File: config.mk
export PLATFORM = asap7
export DESIGN_NAME = ctx_quant_pred
export DESIGN_NICKNAME = d
export VERILOG_FILES = /design/src/rtl/ctx_quant_pred.sv
export SDC_FILE = /design/constraint.sdc
export NUM_CORES = 1
export LEC_CHECK = 0
export ABC_AREA = 1
export BUFFER_PORTS_ARGS = -buffer_cell BUFx4_ASAP7_75t_R
export CORE_ASPECT_RATIO = 0.6
export CORE_UTILIZATION = 51
export CORNER = BC
export DETAILED_ROUTE_END_ITERATION = 8
export PLACE_DENSITY = 0.75
export SYNTH_ARGS = -nofsm -noshare
export SYNTH_HDL_FRONTEND = slang
export SYNTH_SLANG_ARGS = --single-unit
export TNS_END_PERCENT = 100
File: constraint.sdc
# times in ps, capacitances in fF
create_clock -name clk -period 530 [get_ports clk]
set_input_delay 26.5 -clock clk [delete_from_list [all_inputs] [get_ports clk]]
set_output_delay 26.5 -clock clk [all_outputs]
set_load 5 [all_outputs]
File: src/rtl/ctx_quant_pred.sv
// ctx_quant_pred: local gradients -> quantised, sign-merged context index; MED prediction and sign-corrected error.
// Latency: 3 cycles from input accept to out_valid when not stalled; one beat per cycle sustained.
// Backpressure: each stage loads when empty or when its successor drains it; in_ready falls once all 3 stages hold data.
//
// Ports:
//   clk, rst_n                 clock, asynchronous active-low reset
//   in_valid/in_ready          neighbourhood handshake; ra, rb, rc, rd (neighbours), rx (current pixel), unsigned DW
//   out_valid/out_ready        result handshake
//   ctx_idx (0..364), ctx_sign, run_flag, px, errval (signed DW+1), out_last (final pixel of a frame)
module ctx_quant_pred #(
    parameter int DW      = 16,
    parameter int T1      = 3,
    parameter int T2      = 7,
    parameter int T3      = 21,
    parameter int IMAGE_W = 11,
    parameter int IMAGE_H = 9
) (
    input  logic          clk,
    input  logic          rst_n,
    input  logic          in_valid,
    output logic          in_ready,
    input  logic [DW-1:0] ra,
    input  logic [DW-1:0] rb,
    input  logic [DW-1:0] rc,
    input  logic [DW-1:0] rd,
    input  logic [DW-1:0] rx,
    output logic          out_valid,
    input  logic          out_ready,
    output logic [8:0]    ctx_idx,
    output logic          ctx_sign,
    output logic          run_flag,
    output logic [DW-1:0] px,
    output logic [DW:0]   errval,
    output logic          out_last
);

    localparam int NPIX = IMAGE_W * IMAGE_H;
    localparam int CW   = (NPIX > 1) ? $clog2(NPIX) : 1;

    // Thresholds at gradient width so the comparisons stay width-matched.
    localparam logic signed [DW:0] T1S = (DW+1)'(T1);
    localparam logic signed [DW:0] T2S = (DW+1)'(T2);
    localparam logic signed [DW:0] T3S = (DW+1)'(T3);

    // Pipeline control
    logic v1, v2, v3;
    logic load2, load3;

    assign load3     = v2 && (!v3 || out_ready);
    assign load2     = v1 && (!v2 || load3);
    assign in_ready  = !v1 || load2;
    assign out_valid = v3;

    always_ff @(posedge clk or negedge rst_n) begin
        if (!rst_n) begin
            v1 <= 1'b0;
            v2 <= 1'b0;
            v3 <= 1'b0;
        end else begin
            if (in_ready)            v1 <= in_valid;
            if (!v2 || load3)        v2 <= v1;
            if (!v3 || out_ready)    v3 <= v2;
        end
    end

    // ---------------- Stage 1: gradients and MED prediction ----------------
    logic signed [DW:0] d1_c, d2_c, d3_c;
    logic [DW-1:0]      mx_c, mn_c, px_c;
    logic [DW+1:0]      plane_c;

    // Zero-extended subtraction in DW+1 bits gives the exact signed difference.
    assign d1_c = $signed({1'b0, rd} - {1'b0, rb});
    assign d2_c = $signed({1'b0, rb} - {1'b0, rc});
    assign d3_c = $signed({1'b0, rc} - {1'b0, ra});

    assign mx_c    = (ra > rb) ? ra : rb;
    assign mn_c    = (ra > rb) ? rb : ra;
    assign plane_c = {2'b00, ra} + {2'b00, rb} - {2'b00, rc};

    // rc >= mx is tested first so a flat neighbourhood resolves to mn.
    always_comb begin
        px_c = plane_c[DW-1:0];
        if (rc >= mx_c)
            px_c = mn_c;
        else if (rc <= mn_c)
            px_c = mx_c;
    end

    logic signed [DW:0] d1_s1, d2_s1, d3_s1;
    logic [DW-1:0]      px_s1, rx_s1;

    always_ff @(posedge clk or negedge rst_n) begin
        if (!rst_n) begin
            d1_s1 <= '0;
            d2_s1 <= '0;
            d3_s1 <= '0;
            px_s1 <= '0;
            rx_s1 <= '0;
        end else if (in_valid && in_ready) begin
            d1_s1 <= d1_c;
            d2_s1 <= d2_c;
            d3_s1 <= d3_c;
            px_s1 <= px_c;
            rx_s1 <= rx;
        end
    end

    // ---------------- Stage 2: quantisation and raw error ----------------
    function automatic logic signed [3:0] quant(input logic signed [DW:0] d);
        logic signed [3:0] q;
        if      (d <= -T3S) q = -4'sd4;
        else if (d <= -T2S) q = -4'sd3;
        else if (d <= -T1S) q = -4'sd2;
        else if (d <  0)    q = -4'sd1;
        else if (d == 0)    q =  4'sd0;
        else if (d <  T1S)  q =  4'sd1;
        else if (d <  T2S)  q =  4'sd2;
        else if (d <  T3S)  q =  4'sd3;
        else                q =  4'sd4;
        return q;
    endfunction

    logic signed [3:0]  q1_s2, q2_s2, q3_s2;
    logic signed [DW:0] e_s2;
    logic [DW-1:0]      px_s2;

    always_ff @(posedge clk or negedge rst_n) begin
        if (!rst_n) begin
            q1_s2 <= '0;
            q2_s2 <= '0;
            q3_s2 <= '0;
            e_s2  <= '0;
            px_s2 <= '0;
        end else if (load2) begin
            q1_s2 <= quant(d1_s1);
            q2_s2 <= quant(d2_s1);
            q3_s2 <= quant(d3_s1);
            e_s2  <= $signed({1'b0, rx_s1} - {1'b0, px_s1});
            px_s2 <= px_s1;
        end
    end

    // ---------------- Stage 3: sign merge and context index ----------------
    logic               neg_c, zero_c;
    logic signed [3:0]  m1_c, m2_c, m3_c;
    logic signed [10:0] m1x_c, m2x_c, m3x_c, idx_c;

    // Context is negated when its first nonzero component is negative.
    assign neg_c  = (q1_s2 < 0) ||
                    ((q1_s2 == 0) && (q2_s2 < 0)) ||
                    ((q1_s2 == 0) && (q2_s2 == 0) && (q3_s2 < 0));
    assign zero_c = (q1_s2 == 0) && (q2_s2 == 0) && (q3_s2 == 0);

    assign m1_c = neg_c ? -q1_s2 : q1_s2;
    assign m2_c = neg_c ? -q2_s2 : q2_s2;
    assign m3_c = neg_c ? -q3_s2 : q3_s2;

    assign m1x_c = {{7{m1_c[3]}}, m1_c};
    assign m2x_c = {{7{m2_c[3]}}, m2_c};
    assign m3x_c = {{7{m3_c[3]}}, m3_c};
    // After merging the index is non-negative and at most 364, so 9 bits suffice.
    assign idx_c = 11'sd81 * m1x_c + 11'sd9 * m2x_c + m3x_c;

    always_ff @(posedge clk or negedge rst_n) begin
        if (!rst_n) begin
            ctx_idx  <= '0;
            ctx_sign <= 1'b0;
            run_flag <= 1'b0;
            px       <= '0;
            errval   <= '0;
        end else if (load3) begin
            ctx_idx  <= idx_c[8:0];
            ctx_sign <= neg_c;
            run_flag <= zero_c;
            px       <= px_s2;
            errval   <= neg_c ? -e_s2 : e_s2;
        end
    end

    // ---------------- Frame pixel counter ----------------
    logic [CW-1:0] pix_cnt;

    assign out_last = v3 && (pix_cnt == CW'(NPIX - 1));

    always_ff @(posedge clk or negedge rst_n) begin
        if (!rst_n)
            pix_cnt <= '0;
        else if (v3 && out_ready)
            pix_cnt <= out_last ? '0 : pix_cnt + CW'(1);
    end

endmodule

File: asap7_excerpts/config.mk
# Some lines of asap7/config.mk
# A value set with ?= is a default, which the design's own settings replace.
export DONT_USE_CELLS          = *x1p*_ASAP7* *xp*_ASAP7*
export DONT_USE_CELLS          += SDF* ICG*
export MIN_ROUTING_LAYER       ?= M2
export MIN_CLK_ROUTING_LAYER   ?= M4
export MAX_ROUTING_LAYER       ?= M7
File: asap7_excerpts/tech.lef
# Some lines of asap7/lef/asap7_tech_1x_201209.lef
LAYER M1
  TYPE ROUTING ;
  DIRECTION VERTICAL ;
  PITCH 0.036 ;
  WIDTH 0.018 ;
END M1
LAYER M2
  TYPE ROUTING ;
  DIRECTION HORIZONTAL ;
  WIDTH 0.018 ;
  PITCH 0.045 0.036 ;
END M2
LAYER M3
  TYPE ROUTING ;
  DIRECTION VERTICAL ;
  PITCH 0.036 ;
  WIDTH 0.018 ;
END M3
LAYER M4
  TYPE ROUTING ;
  DIRECTION HORIZONTAL ;
  PITCH 0.048 ;
  WIDTH 0.024 ;
END M4
LAYER M5
  TYPE ROUTING ;
  DIRECTION VERTICAL ;
  PITCH 0.048 ;
  WIDTH 0.024 ;
END M5
LAYER M6
  TYPE ROUTING ;
  DIRECTION HORIZONTAL ;
  PITCH 0.064 ;
  WIDTH 0.032 ;
END M6
LAYER M7
  TYPE ROUTING ;
  DIRECTION VERTICAL ;
  PITCH 0.064 ;
  WIDTH 0.032 ;
  TYPE ROUTING ;
  DIRECTION VERTICAL ;
END M7
# Some lines of asap7/lef/asap7sc7p5t_28_R_1x_220121a.lef
SITE asap7sc7p5t
  CLASS CORE ;
  SIZE 0.054 BY 0.270 ;
END asap7sc7p5t
File: asap7_excerpts/setRC.tcl
# Some lines of asap7/setRC.tcl
# kohm/um and fF/um, for estimates until the routed wires are extracted.
set_layer_rc -layer M2 -resistance 4.62311E-02 -capacitance 1.84542E-01
set_layer_rc -layer M3 -resistance 3.63251E-02 -capacitance 1.53955E-01
set_layer_rc -layer M4 -resistance 2.03083E-02 -capacitance 1.89434E-01
set_layer_rc -layer M5 -resistance 1.93005E-02 -capacitance 1.71593E-01
set_layer_rc -layer M6 -resistance 1.18619E-02 -capacitance 1.76146E-01
set_layer_rc -layer M7 -resistance 1.25311E-02 -capacitance 1.47030E-01
set_wire_rc -signal -resistance 3.23151E-02 -capacitance 1.73323E-01
set_wire_rc -clock -resistance 5.13971E-02 -capacitance 1.44549E-01
File: asap7_excerpts/cells.lib
/* Parts of the Liberty data used for synthesis and timing (excerpt, values as in the source). It
   holds, for a selection of cell families, the type with the most instances after synthesis of the
   first run. It also covers part of the worst setup path after layout of the first run. Some of
   that path's arcs have their delay table, with only the index points near the path's slews and
   loads. Of an arc's conditions, only those that set its delay on the path are kept. Further tables
   are examples, with their first few index points only. Units and nominal conditions, the same in
   each file, are given once. Other cells, attributes and tables are omitted. */
/* asap7/lib/NLDM/asap7sc7p5t_AO_RVT_FF_nldm_211120.lib.gz */
library (asap7sc7p5t_AO_RVT_FF_nldm_211120) {
  delay_model : table_lookup;
  capacitive_load_unit (1,ff);
  leakage_power_unit : "1pW";
  time_unit : "1ps";
  voltage_unit : "1V";
  input_threshold_pct_fall : 50;
  input_threshold_pct_rise : 50;
  nom_temperature : 0;
  nom_voltage : 0.77;
  output_threshold_pct_fall : 50;
  output_threshold_pct_rise : 50;
  slew_lower_threshold_pct_fall : 10;
  slew_lower_threshold_pct_rise : 10;
  slew_upper_threshold_pct_fall : 90;
  slew_upper_threshold_pct_rise : 90;
  operating_conditions (PVT_0P77V_0C) {
    process : 1;
    temperature : 0;
    voltage : 0.77;
  }
  lu_table_template (delay_template_7x7_x1) {
    variable_1 : input_net_transition;
    variable_2 : total_output_net_capacitance;
  }
  power_lut_template (power_template_7x7_x1) {
    variable_1 : input_transition_time;
    variable_2 : total_output_net_capacitance;
  }
  cell (AO21x1_ASAP7_75t_R) {
    area : 0.08748;
    leakage_power () {
      value : 82.0151;
    }
    pin (Y) {
      direction : output;
      function : "(A1 * A2) + (B)";
      internal_power () {
        related_pin : "B";
        when : "(!A1 * !A2)";
        rise_power (power_template_7x7_x1) {
          index_1 ("5, 10");
          index_2 ("0.72, 1.44");
          values ( \
            "0.124563, 0.130423", \
            "0.118582, 0.123404" \
          );
        }
      }
    }
    pin (A1) {
      direction : input;
      capacitance : 0.620008;
    }
    pin (A2) {
      direction : input;
      capacitance : 0.634173;
    }
    pin (B) {
      direction : input;
      capacitance : 0.634463;
    }
  }
  cell (AOI21x1_ASAP7_75t_R) {
    area : 0.11664;
    pin (Y) {
      direction : output;
      function : "(!A1 * !B) + (!A2 * !B)";
      timing () {
        related_pin : "A2";
        timing_sense : negative_unate;
        timing_type : combinational;
        cell_rise (delay_template_7x7_x1) {
          index_1 ("10, 20");
          index_2 ("0.72, 1.44");
          values ( \
            "8.77546, 10.6628", \
            "10.5845, 12.7651" \
          );
        }
      }
    }
    pin (A1) {
      direction : input;
      capacitance : 1.23979;
    }
    pin (A2) {
      direction : input;
      capacitance : 1.08977;
    }
    pin (B) {
      direction : input;
      capacitance : 1.24162;
    }
  }
}
/* asap7/lib/NLDM/asap7sc7p5t_INVBUF_RVT_FF_nldm_220122.lib.gz */
library (asap7sc7p5t_INVBUF_RVT_FF_nldm_211120) {
  cell (INVx1_ASAP7_75t_R) {
    area : 0.04374;
    leakage_power () {
      value : 32.6162;
    }
    pin (Y) {
      direction : output;
      function : "!A";
    }
    pin (A) {
      direction : input;
      capacitance : 0.683716;
    }
  }
}
/* asap7/lib/NLDM/asap7sc7p5t_OA_RVT_FF_nldm_211120.lib.gz */
library (asap7sc7p5t_OA_RVT_FF_nldm_211120) {
  lu_table_template (delay_template_7x7_x1) {
    variable_1 : input_net_transition;
    variable_2 : total_output_net_capacitance;
  }
  cell (OAI21x1_ASAP7_75t_R) {
    area : 0.11664;
    pin (Y) {
      direction : output;
      function : "(!A1 * !A2) + (!B)";
      timing () {
        related_pin : "B";
        timing_sense : negative_unate;
        timing_type : combinational;
        when : "(!A1 * A2)";
        cell_fall (delay_template_7x7_x1) {
          index_1 ("5, 10, 20");
          index_2 ("0.72, 1.44");
          values ( \
            "6.41503, 7.94793", \
            "7.78411, 9.36725", \
            "9.66994, 11.7389" \
          );
        }
      }
    }
    pin (A1) {
      direction : input;
      capacitance : 1.23921;
    }
    pin (A2) {
      direction : input;
      capacitance : 1.07892;
    }
    pin (B) {
      direction : input;
      capacitance : 1.37889;
    }
  }
}
/* asap7/lib/NLDM/asap7sc7p5t_SIMPLE_RVT_FF_nldm_211120.lib.gz */
library (asap7sc7p5t_SIMPLE_RVT_FF_nldm_250407) {
  lu_table_template (delay_template_7x7) {
    variable_1 : input_net_transition;
    variable_2 : total_output_net_capacitance;
  }
  power_lut_template (power_template_7x7) {
    variable_1 : input_transition_time;
    variable_2 : total_output_net_capacitance;
  }
  cell (FAx1_ASAP7_75t_R) {
    area : 0.20412;
    pin (CON) {
      direction : output;
      function : "(!A * !B) + (!A * !CI) + (!B * !CI)";
      timing () {
        related_pin : "CI";
        timing_sense : negative_unate;
        timing_type : combinational;
        when : "(!A * B)";
        cell_rise (delay_template_7x7) {
          index_1 ("10, 20");
          index_2 ("1.44, 2.88, 5.76, 11.52");
          values ( \
            "18.8075, 26.4331, 41.4159, 71.1427", \
            "21.8717, 29.5052, 44.5427, 74.3594" \
          );
        }
      }
    }
    pin (SN) {
      direction : output;
      function : "(A * B * !CI) + (A * !B * CI) + (!A * B * CI) + (!A * !B * !CI)";
    }
    pin (A) {
      direction : input;
      capacitance : 2.04328;
    }
    pin (B) {
      direction : input;
      capacitance : 2.24198;
    }
    pin (CI) {
      direction : input;
      capacitance : 1.65129;
    }
  }
  cell (NOR2x1_ASAP7_75t_R) {
    area : 0.08748;
    cell_leakage_power : 45.8729;
    leakage_power () {
      value : 45.8729;
    }
    pin (Y) {
      direction : output;
      function : "(!A * !B)";
      timing () {
        related_pin : "B";
        timing_sense : negative_unate;
        timing_type : combinational;
        cell_fall (delay_template_7x7) {
          index_1 ("40, 80");
          index_2 ("2.88, 5.76");
          values ( \
            "20.0074, 28.5541", \
            "25.8586, 37.1815" \
          );
        }
      }
      internal_power () {
        related_pin : "B";
        rise_power (power_template_7x7) {
          index_1 ("5, 10");
          index_2 ("0.72, 1.44");
          values ( \
            "0.582777, 0.596245", \
            "0.567803, 0.578972" \
          );
        }
      }
    }
    pin (A) {
      direction : input;
      capacitance : 1.08944;
    }
    pin (B) {
      direction : input;
      capacitance : 1.10419;
    }
  }
  cell (XOR2x2_ASAP7_75t_R) {
    area : 0.16038;
    pin (Y) {
      direction : output;
      function : "(A * !B) + (!A * B)";
      timing () {
        related_pin : "A";
        timing_sense : non_unate;
        timing_type : combinational;
        cell_rise (delay_template_7x7) {
          index_1 ("5, 10, 20");
          index_2 ("2.88, 5.76");
          values ( \
            "26.0977, 30.5693", \
            "27.5928, 32.0635", \
            "30.1879, 34.6614" \
          );
        }
      }
    }
    pin (A) {
      direction : input;
      capacitance : 0.995826;
    }
    pin (B) {
      direction : input;
      capacitance : 1.08174;
    }
  }
}
Cells and area after synthesis of the first run, for the excerpt's cell types
cells by type
  library cell      count  area of all instances (µm²)
  INVx1             304    13.297
  NOR2x1            234    20.470
  AO21x1            208    18.196
  OAI21x1           184    21.462
  AOI21x1           107    12.480
  XOR2x2            89     14.274
  FAx1              47     9.594
  other types (38)  926    145.873
  all cells         2099   255.646

Slew, load and delay along the final worst setup path of the first run
Loads are pin plus wire capacitance. Wire resistance can move a delay away from a plain table lookup.

start of the path
  path kind = reg2reg
  clock arrival at the launching flip-flop = 62.9 ps

arcs
  library cell  arc      edge in and out  input wire delay (ps)  input slew (ps)  load (fF)  arc delay (ps)
  DFFASRHQNx1   CLK->QN  rise->fall       0.0                    11.9             4.74       54.8
  NAND2x1       A->Y     fall->rise       0.2                    38.0             2.40       22.5
  NOR2x2        B->Y     rise->fall       0.2                    25.7             4.76       15.1
  NAND3x2       B->Y     fall->rise       0.7                    19.5             9.34       25.0
  NAND2x2       B->Y     rise->fall       0.7                    41.1             11.04      24.3
  NAND2x1       B->Y     fall->rise       0.6                    36.4             1.01       14.2
  XOR2x2        A->Y     rise->rise       0.0                    18.9             5.72       33.9
  XNOR2x2       B->Y     rise->rise       1.0                    22.3             2.04       25.7
  AND3x1        A->Y     rise->rise       0.1                    10.8             2.93       24.6
  OR2x2         B->Y     rise->rise       0.2                    22.7             1.70       18.7
  FAx1          CI->SN   rise->fall       0.1                    8.8              2.66       51.1
  FAx1          B->CON   fall->rise       0.4                    56.4             0.80       28.0
  INVx1         A->Y     rise->fall       0.1                    35.0             1.73       13.3
  FAx1          CI->CON  fall->rise       0.1                    16.9             3.45       31.5
  NOR2x1        B->Y     rise->fall       0.2                    54.2             3.21       23.1
  NAND2x1       B->Y     fall->rise       0.2                    28.4             1.44       14.5
  OAI21x1       B->Y     rise->fall       0.1                    17.6             1.13       10.3
  NAND2x1       B->Y     fall->rise       0.1                    13.3             1.53       11.1
  OAI21x1       A1->Y    rise->fall       0.2                    15.9             2.17       10.5
  AOI21x1       A2->Y    fall->rise       0.2                    19.4             1.13       11.7
  XOR2x2        A->Y     rise->fall       0.1                    14.2             1.18       21.1
  OAI21x1       A2->Y    fall->rise       0.1                    7.8              0.68       8.2

at the end point
  data arrival time = 561.7 ps
  data required time = 576.2 ps
  setup slack = 14.5 ps

==> impl_metrics.tcl, run 1 <==
set metrics [dict create \
    outcome "finished, violations left" \
    violations "hold timing" \
    pin_count 131 \
    setup_tns_ps 0 \
    r2r-end "ctx_idx[8]$_DFFE_PN0P_" \
    end_kind "flop" \
    hpwl_mm 4.86 \
    p_sw_mw 2.38 \
    skew_ps 7.20 \
    power_mw 5.30 \
    syn_to_final_growth_pct 12.3 \
    p_leak_nw 161 \
    crit_start "q2_s2[3]$_DFFE_PN0P_" \
    postSynth.asyncResetShare_pct 100 \
    drcViolationCount 0 \
    crit_arrival_ps 562 \
    max_freq_mhz 1940 \
    powerDensity_nw_per_um2 18500 \
    die_w_um 30.9 \
    grt-ovfl-total 0 \
    power_frac_clock_pct 10.9 \
    routed_wl_mm 6.01 \
    grt_max_degree 93 \
    crit_type "flop to flop" \
    syn_inst 2099 \
    post_dp_cell_area_um2 276 \
    cp_max_fo 8 \
    ff2ff_setup_slack_ps 15 \
    cts_sinks 182 \
    p_sw_share_pct 44.8 \
    power.internal_mw 2.92 \
    grt_use_total_pct 12.3 \
    postRouteAntennaNets 0 \
    start_kind "flop" \
    period_minus_slack_ps 515 \
    yosysUniqueCellTypes 45 \
    reg2reg_from "q2_s2[3]$_DFFE_PN0P_" \
    ys_ff_latch 182 \
    layout_setup_ws_ps 14.5 \
    seqPwrFrac_pct 19.6 \
    cts-htree-levels 4 \
    place.gp.congestion 0.609 \
    clockRootBuffer "BUFx8" \
    design_area_um2 287 \
    firstDrtPassIters 4 \
    required_ps 576 \
    place_ws_ps -1.54 \
    clock_path_buffers 2 \
    hold_viol_final 1 \
    setup_violations 0 \
    max_slew.worst_pin.slew_ps 232 \
    peakVddDrop_v 0.0194 \
    yosysSeqAreaShare_pct 27.0 \
    num_rows 63 \
    die_h_um 19.3 \
    drive_gt1_share_pct 25.0 \
    clk_latency_ps 64 \
    numPortBuffers 130 \
    cts_tree "done" \
    synth_area_um2 256 \
    drv_cap 0 \
    avgSynthCellArea_um2 0.122 \
    rr_worst_depth 21 \
    detail_route.wl_per_cell_um 2.34 \
    path_clk_slew_ps 12 \
    min_period_over_period_pct 97.3 \
    diodes 0 \
    ys_warn_count 1 \
    hp-class "primary input to asynchronous set/reset pin" \
    cts_resized 0 \
    synth_ff_type "DFFASRHQNx1" \
    max_slew_margin_pct 27.5 \
    grt_pass1_vias 17500 \
    num_vias 19300 \
    slew_viol_final 0 \
    final_util_pct 58.5 \
    rsz0062_at_grt "no" \
    power_frac_comb_pct 69.6 \
    vias_per_cell 7.51 \
    hold_slack_ps -0.204 \
    drt_iter0_drc 461 \
    grt_pass1_wl_mm 9.32 \
    numCtsBuffers 17 \
    nNetsFinal 2530 \
    die-area_um2 598 \
    floorplan.initialDensity_pct 52.1 \
    coreArea_um2 491 \
]
## registers in the layout, indices dropped and copies added, names as in the netlist, 7 cells and up
name     cells
ctx_idx      9
d1_s1       17
d2_s1       17
d3_s1       17
e_s2        17
errval      17
pix_cnt      7
px          16
px_s1       16
px_s2       16
rx_s1       16
## layout by cell type, fill, tap and decap left out, drive strengths merged
cell / count
DFFASRHQN: 182
TIEHI: 182
OR2: 8
NOR3: 6
BUF: 215
OA211: 3
NAND3: 37
CKINVDC: 7
AO221: 4
NAND2: 210
AND4: 8
OA22: 2
OR3: 2
AOI22: 5
FA: 47
OAI21: 184
OR5: 7
AO32: 2
INV: 329
MAJ: 12
AOI21: 107
XNOR2: 52
AO21: 208
AOI211: 1
AOI221: 1
OAI22: 5
OR4: 5
AO22: 17
XOR2: 89
AND2: 114
NOR2: 238
AND3: 50
OA21: 65
AND5: 7
## worst max path at each step
stage / end / slack, ps
after global placement: ctx_idx[8]$_DFFE_PN0P_ / 11
after CTS: ctx_idx[8]$_DFFE_PN0P_ / 16
after floorplan: ctx_idx[8]$_DFFE_PN0P_ / 26
final: ctx_idx[8]$_DFFE_PN0P_ / 15
after detailed placement: ctx_idx[8]$_DFFE_PN0P_ / -2
after global routing: ctx_idx[8]$_DFFE_PN0P_ / 2
## worst max-delay path: stages, from the launching register on
cell         delay, ps
DFFASRHQNx1         55
NAND2x1             22
NOR2x2              15
NAND3x2             25
NAND2x2             24
NAND2x1             14
XOR2x2              34
XNOR2x2             26
AND3x1              25
OR2x2               19
FAx1                51
FAx1                28
INVx1               13
FAx1                31
NOR2x1              23
NAND2x1             15
OAI21x1             10
NAND2x1             11
OAI21x1             11
AOI21x1             12
XOR2x2              21
OAI21x1              8
## kinds of logic after synthesis
| logic type | count (synthesis) | share of synthesized area (%) |
|---|---|---|
| AND/OR/NAND/NOR | 692 | 25.7 |
| AO/OA/AOI/OAI | 604 | 25.2 |
| buffers and inverters | 420 | 8.92 |
| flip-flops | 182 | 27.0 |
| XOR/XNOR | 141 | 8.90 |
| adder cells (fa/ha/maj) | 59 | 4.37 |
| other | 1 | 0.0171 |
## power by group through the flow
stage	Sequential [mW]	Combinational, mW	Clock (mW)
after floorplan	1.00	3.20	0
after global placement	1.04	3.57	0
after detailed placement	1.04	3.62	0
after CTS	1.03	3.68	0.579
after global routing	1.05	3.84	0.596
final	1.04	3.69	0.575
## synthesized netlist by cell type, drive strengths merged (52+ instances only)
| cell type | number | area (um2) |
|---|---|---|
| INV | 323 | 14.5 |
| OA21 | 65 | 6.63 |
| AOI21 | 107 | 12.5 |
| NOR2 | 238 | 21.1 |
| XNOR2 | 52 | 8.49 |
| AND2 | 114 | 9.97 |
| NAND2 | 210 | 19.2 |
| AO21 | 208 | 18.2 |
| DFFASRHQN | 182 | 69.0 |
| XOR2 | 89 | 14.3 |
| OAI21 | 184 | 21.5 |
| BUF | 97 | 8.33 |
## through the flow
stage	hold WS [ps]	std cells
floorplan	9.60	2280
global placement	41.8	2500
detailed placement	41.6	2500
CTS	3.04	2566
global route	2.36	2569
finish	-0.204	2569
## per-layer routing
layer,vias up,GRT usage (%),wire (um)
M7,-,0,0
M6,0,0,0
M5,0,1.92,146
M4,124,3.38,824
M3,1469,23.2,2720
M2,10700,31.8,2320
M1,7021,-,-
## cell type report
cell class,instances,area [um2]
clock buffers,18,5.48
clock inverters,13,2.96
fillers,2558,203
inverters,323,14.5
multi-input cells,1496,164
flip-flops and latches,182,69.0
well taps,158,4.61
tie cells,182,7.96
repair buffers,197,18.7
## timing repair
action | in CTS | in global routing
hold endpoints to repair | 26 | 2
setup endpoints to repair | 1 | 1
hold buffers | 33 | 1
setup buffers | 2 | 2
pin swaps | 1 | 0
Power figures use the tool's default switching activity.
==> run 2: changes to the inputs <==
- PLACE_DENSITY: 0.75 -> 0.78
==> run 2 against run 1 <==
  * The run now ends clean
  * Sequential power about the same
  * Utilization down 0.071 points
  * Via count rose by 0.71%
  * Clock power is 0.7% higher
  * Highest routed layer unchanged
==> impl_metrics.tcl, run 2 (same netlist as run 1, synthesis figures left out) <==
set metrics [dict create \
    m2_length_mm 2.28 \
    place.gp.congestion 0.625 \
    drt_iter0_drc 522 \
    cp_max_fo 7 \
    crit_type "flop to flop" \
    slowest_delay_ps 50 \
    critPathBufInv 2 \
    die_h_um 19.3 \
    powerDensity_nw_per_um2 18700 \
    syn_to_final_growth_pct 12.1 \
    pin_count 131 \
    final_common_cell "INVx1" \
    drv_cap 0 \
    num_rows 63 \
    hold_slack_ps 2.84 \
    post_dp_cell_area_um2 276 \
    layout_common_cells "INVx1 (304), NOR2x1 (234), AO21x1 (207), NAND2x1 (196), OAI21x1 (184)" \
    drive_gt1_share_pct 25.0 \
    path_clk_slew_ps 12 \
    grt_use_total_pct 12.1 \
    fill_cells 2395 \
    routed_wl_mm 5.98 \
    vias_per_cell 7.56 \
    wl_m4_um 822 \
    cts_tree "done" \
    max_slew_margin_pct 4.08 \
    nNetsFinal 2530 \
    multi_input_area_um2 164 \
    diodes 0 \
    cts-htree-levels 4 \
    drcViolationCount 0 \
    numCtsBuffers 17 \
    power_mw 5.36 \
    coreArea_um2 491 \
    start_kind "flop" \
    num_vias 19400 \
    crit_arrival_ps 550 \
    crit_start "q1_s2[2]$_DFFE_PN0P_" \
    min-delay-start "out_ready" \
    cp_top_family "simple AND/OR/NAND/NOR gates" \
    grt_pass1_vias 17500 \
    max_slew.worst_pin.slew_ps 307 \
    max_freq_mhz 1970 \
    crit_slowest_cell "DFFASRHQNx1" \
    hpwl_mm 4.79 \
    required_ps 573 \
    min_period_over_period_pct 95.7 \
    reg2reg_from "q1_s2[2]$_DFFE_PN0P_" \
    slew_viol_final 0 \
    hp-class "primary input to flop" \
    clockRootBuffer "BUFx8" \
    cts_sinks 182 \
    detail_route.wl_per_cell_um 2.33 \
    rsz0062_at_grt "no" \
    grt-ovfl-total 0 \
    period_minus_slack_ps 507 \
    clk_latency_ps 64 \
    design_area_um2 287 \
    clock_path_buffers 2 \
    seq_area_um2 69.0 \
    worstPathCellList "INVx1, NOR2x1, AOI21x1, NAND2x2, NAND2x1, XOR2x2, XNOR2x2, AND3x1, OR2x2, FAx1, FAx1, INVx1, FAx1, NOR2x1, NAND2x1, OAI21x1, NAND2x1, OAI21x1, AOI21x1, XOR2x2, OAI21x1" \
    die-area_um2 598 \
    hold_viol_final 0 \
    skew_ps 9.09 \
    outcome "finished, final reports clean" \
    setup_violations 0 \
    p_leak_nw 161 \
    numPortBuffers 130 \
    firstDrtPassIters 4 \
    grt_max_degree 89 \
    floorplan.initialDensity_pct 52.1 \
    m3_length_mm 2.74 \
    peakVddDrop_v 0.0233 \
    die_w_um 30.9 \
    end_kind "flop" \
    final_util_pct 58.5 \
    grt_pass1_wl_mm 9.24 \
    postRouteAntennaNets 0 \
]
## run 2: timing repair
action / CTS / global route
setup buffers: 2 / 5
gates resized for setup: 0 / 0
hold buffers: 34 / 0
pin swaps: 1 / 2
setup endpoints to repair: 1 / 1
hold endpoints to repair: 57 / 0
## run 2: final timing paths
kind / endpoint / slack [ps] / cells after the start
min in group asynchronous: ctx_sign$_DFFE_PN0P_ / 16 / 4
setup / recovery: ctx_idx[8]$_DFFE_PN0P_ / 23 / 21
hold reg to reg: d1_s1[14]$_DFFE_PN0P_ / 43 / 1
max in group asynchronous: d1_s1[1]$_DFFE_PN0P_ / 396 / 5
hold / removal: out_valid$_DFFE_PN0P_ / 3 / 4
setup reg to reg: ctx_idx[8]$_DFFE_PN0P_ / 23 / 21
## run 2: per-stage QoR
step / setup slack, ps / std cells / TNS (ps)
floorplan: 26.2 / 2280 / 0
global placement: 6.10 / 2497 / 0
detailed placement: -5.11 / 2497 / -5.11
CTS: 10.9 / 2565 / 0
global route: 3.80 / 2570 / 0
finish: 22.8 / 2570 / 0
## run 2: area by class of cell
| type | count | share of cell area (%) |
|---|---|---|
| Clock inverter | 10 | 0.636 |
| Sequential cell | 182 | 24.1 |
| Timing Repair Buffer | 197 | 6.58 |
| Clock buffer | 22 | 2.15 |
| Tap cell | 158 | 1.61 |
| Tie cell | 182 | 2.78 |
| Inverter | 323 | 5.05 |
| Multi-Input combinational cell | 1496 | 57.1 |
## run 2: per-layer routing
| layer | global-route usage [%] | share of wire (%) | up-vias |
|---|---|---|---|
| M5 | 2.12 | 2.3 | 0 |
| M4 | 2.95 | 14 | 136 |
| M3 | 23.0 | 46 | 1554 |
| M7 | 0 | 0 | - |
| M6 | 0 | 0 | 0 |
| M2 | 31.0 | 38 | 10700 |
| M1 | - | - | 7021 |
## run 2: where the power goes
part	leakage (nW)	total (mW)	internal (mW)	switching (mW)
combinational	133	3.75	1.79	1.95
sequential	21.2	1.03	0.837	0.198
clock	6.92	0.579	0.345	0.234
total	161	5.36	2.98	2.39
## run 2: tightest hold or removal path, stage by stage
cell,delay [ps]
BUFx2,10
BUFx4,16
INVx1,9
AO21x1,16
==> run 3: changes to the inputs <==
- ABC_AREA: 1 -> not set
- ABC_CLOCK_PERIOD_IN_PS: not set -> 530
==> run 3 against run 2 <==
  * Routed wire length is 14% lower
  * Cell count is 15% lower
  * Area after synthesis fell by 10%
  * Utilization is 0.35 points higher
  * Hold slack got worse by 2.0 ps
  * Synthesized cell count decreased by 18%
  * Critical endpoint is now e_s2[15]$_DFFE_PN0P_
==> impl_metrics.tcl, run 3 <==
set metrics [dict create \
    synth_ff_type "DFFASRHQNx1" \
    max_slew_margin_pct 20.6 \
    floorplan.initialDensity_pct 51.9 \
    synth_area_um2 230 \
    syn_inst 1730 \
    start_kind "flop" \
    grt_pass1_vias 15300 \
    cts_tree "done" \
    numPortBuffers 130 \
    seq_area_um2 69.0 \
    cp_max_fo 2 \
    cts_resized 0 \
    yosys.area.top_type_share_pct 30.0 \
    post_dp_cell_area_um2 249 \
    detail_route.wl_per_cell_um 2.36 \
    max_slew.worst_pin.slew_ps 254 \
    grt-ovfl-total 0 \
    ys_ff_latch 182 \
    skew_ps 7.01 \
    pin_count 131 \
    postSynth.asyncResetShare_pct 100 \
    outcome "finished, final reports clean" \
    max_freq_mhz 1930 \
    design_area_um2 261 \
    coreArea_um2 444 \
    rsz0062_at_grt "yes" \
    clockRootBuffer "BUFx8" \
    hold_slack_ps 0.854 \
    drt_iter0_drc 557 \
    end_kind "flop" \
    die_h_um 18.5 \
    yosysSeqAreaShare_pct 30.0 \
    avgSynthCellArea_um2 0.133 \
    hp-class "primary input to asynchronous set/reset pin" \
    cts-htree-levels 4 \
    hpwl_mm 4.01 \
    power_mw 3.32 \
    drv_cap 0 \
    slew_viol_final 0 \
    synth.most_common_cell "DFFASRHQNx1" \
    clock_path_buffers 2 \
    layout_common_cells "DFFASRHQNx1 (182), TIEHIx1 (182), INVx1 (177), AO21x1 (152), BUFx4 (130)" \
    firstDrtPassIters 6 \
    grt_max_degree 99 \
    required_ps 576 \
    diodes 0 \
    grt_use_total_pct 11.4 \
    place.gp.congestion 0.591 \
    yosysUniqueCellTypes 48 \
    fill_cells 2194 \
    ys_warn_count 1 \
    syn_to_final_growth_pct 13.3 \
    drcViolationCount 0 \
    num_rows 60 \
    vias_per_cell 7.85 \
    final_cells 2176 \
    hold_viol_final 0 \
    die-area_um2 543 \
    crit_arrival_ps 563 \
    setup_violations 0 \
    clk_latency_ps 63 \
    cts_sinks 182 \
    grt_pass1_wl_mm 8.06 \
    drive_gt1_share_pct 41.2 \
    path_clk_slew_ps 12 \
    nNetsFinal 2143 \
    numCtsBuffers 17 \
    period_minus_slack_ps 517 \
    yosys.area.top_type "DFFASRHQNx1" \
    num_vias 17100 \
    dp.cells 2104 \
    ys_top_cells_by_count "DFFASRHQNx1 (182), INVx1 (177), AO21x1 (152), OA21x2 (126), XNOR2x2 (120)" \
    synth_area_leaders "DFFASRHQNx1 (30%), XNOR2x2 (8.4%), AO21x1 (5.8%), OA21x2 (5.6%), MAJx2 (5.4%)" \
    p_leak_nw 159 \
    multi_input_area_um2 143 \
    peakVddDrop_v 0.00575 \
    die_w_um 29.4 \
    powerDensity_nw_per_um2 12700 \
    min_period_over_period_pct 97.5 \
    setup_tns_ps 0 \
    crit_type "flop to flop" \
    postRouteAntennaNets 0 \
    routed_wl_mm 5.14 \
]
-- run 3: path summary, 6_finish.rpt --
check / startpoint / to / slack, ps / cells after the start
worst max register to register: px_s1[0]$_DFFE_PN0P_ / e_s2[15]$_DFFE_PN0P_ / 13 / 25
min in group clk: out_ready / pix_cnt[5]$_DFFE_PN0P_ / 3 / 4
worst max-delay path: px_s1[0]$_DFFE_PN0P_ / e_s2[15]$_DFFE_PN0P_ / 13 / 25
worst min-delay path: rst_n / pix_cnt[3]$_DFFE_PN0P_ / 0.9 / 2
worst min register to register: e_s2[16]$_DFFE_PN0P_ / e_s2[16]$_DFFE_PN0P_ / 41 / 1
max in group asynchronous: rst_n / q2_s2[0]$_DFFE_PN0P_ / 367 / 3
-- run 3: per-stage QoR --
stage	worst slack [ps]	utilization, %
finish	13.1	58.8
detailed placement	-22.8	56.1
global placement	-12.8	56.1
floorplan	6.00	-
global route	-5.61	58.8
CTS	1.41	58.6
-- run 3: layer usage --
metal,GRT usage [%],wire [um]
M3,21.3,2380
M2,29.6,1920
M6,0,0
M5,2.33,139
M7,0,0
M4,3.21,702
-- run 3: worst max-delay path: stages, from the launching register on --
cell,delay [ps]
DFFASRHQNx1,44
INVx1,10
AND2x2,18
FAx1,20
INVx1,14
FAx1,22
INVx1,11
MAJx2,21
MAJx2,22
MAJx2,21
MAJx2,22
FAx1,20
INVx1,12
MAJx2,22
MAJx2,22
FAx1,16
INVx1,13
FAx1,24
FAx1,17
INVx1,13
FAx1,14
INVx1,18
FAx1,20
XOR2x2,29
XNOR2x2,20
AO21x1,13
-- run 3: report_power, final --
part	internal, mW	switching (mW)
registers	0.730	0.169
logic	1.00	0.831
clock network	0.332	0.256
-- run 3: cell type report --
class | instances | area share (%)
multi-input cells | 1242 | 54.9
flip-flops and latches | 182 | 26.5
repair buffers | 201 | 7.35
inverters | 186 | 3.19
tie cells | 182 | 3.05
clock buffers | 19 | 2.19
well taps | 151 | 1.69
clock inverters | 13 | 1.21
-- run 3: what timing repair did --
action	CTS	global route
endpoints found under the hold margin	21	2
pin swaps	2	8
setup buffers	3	7
setup endpoints to repair	1	1
hold buffers	29	1
-- run 3: logic make-up (layout without fill, tap and decap cells) --
logic type	Yosys count	after routing	synth area share (%)
and+or+nand+nor	463	463	18.4
AOI/OAI and AO/OA	454	454	21.3
buffers and inverters	305	419	7.84
xor gates and xnor gates	184	184	12.9
DFF	182	182	30.0
adders and majority gates	141	141	9.53
other	1	182	0.0190
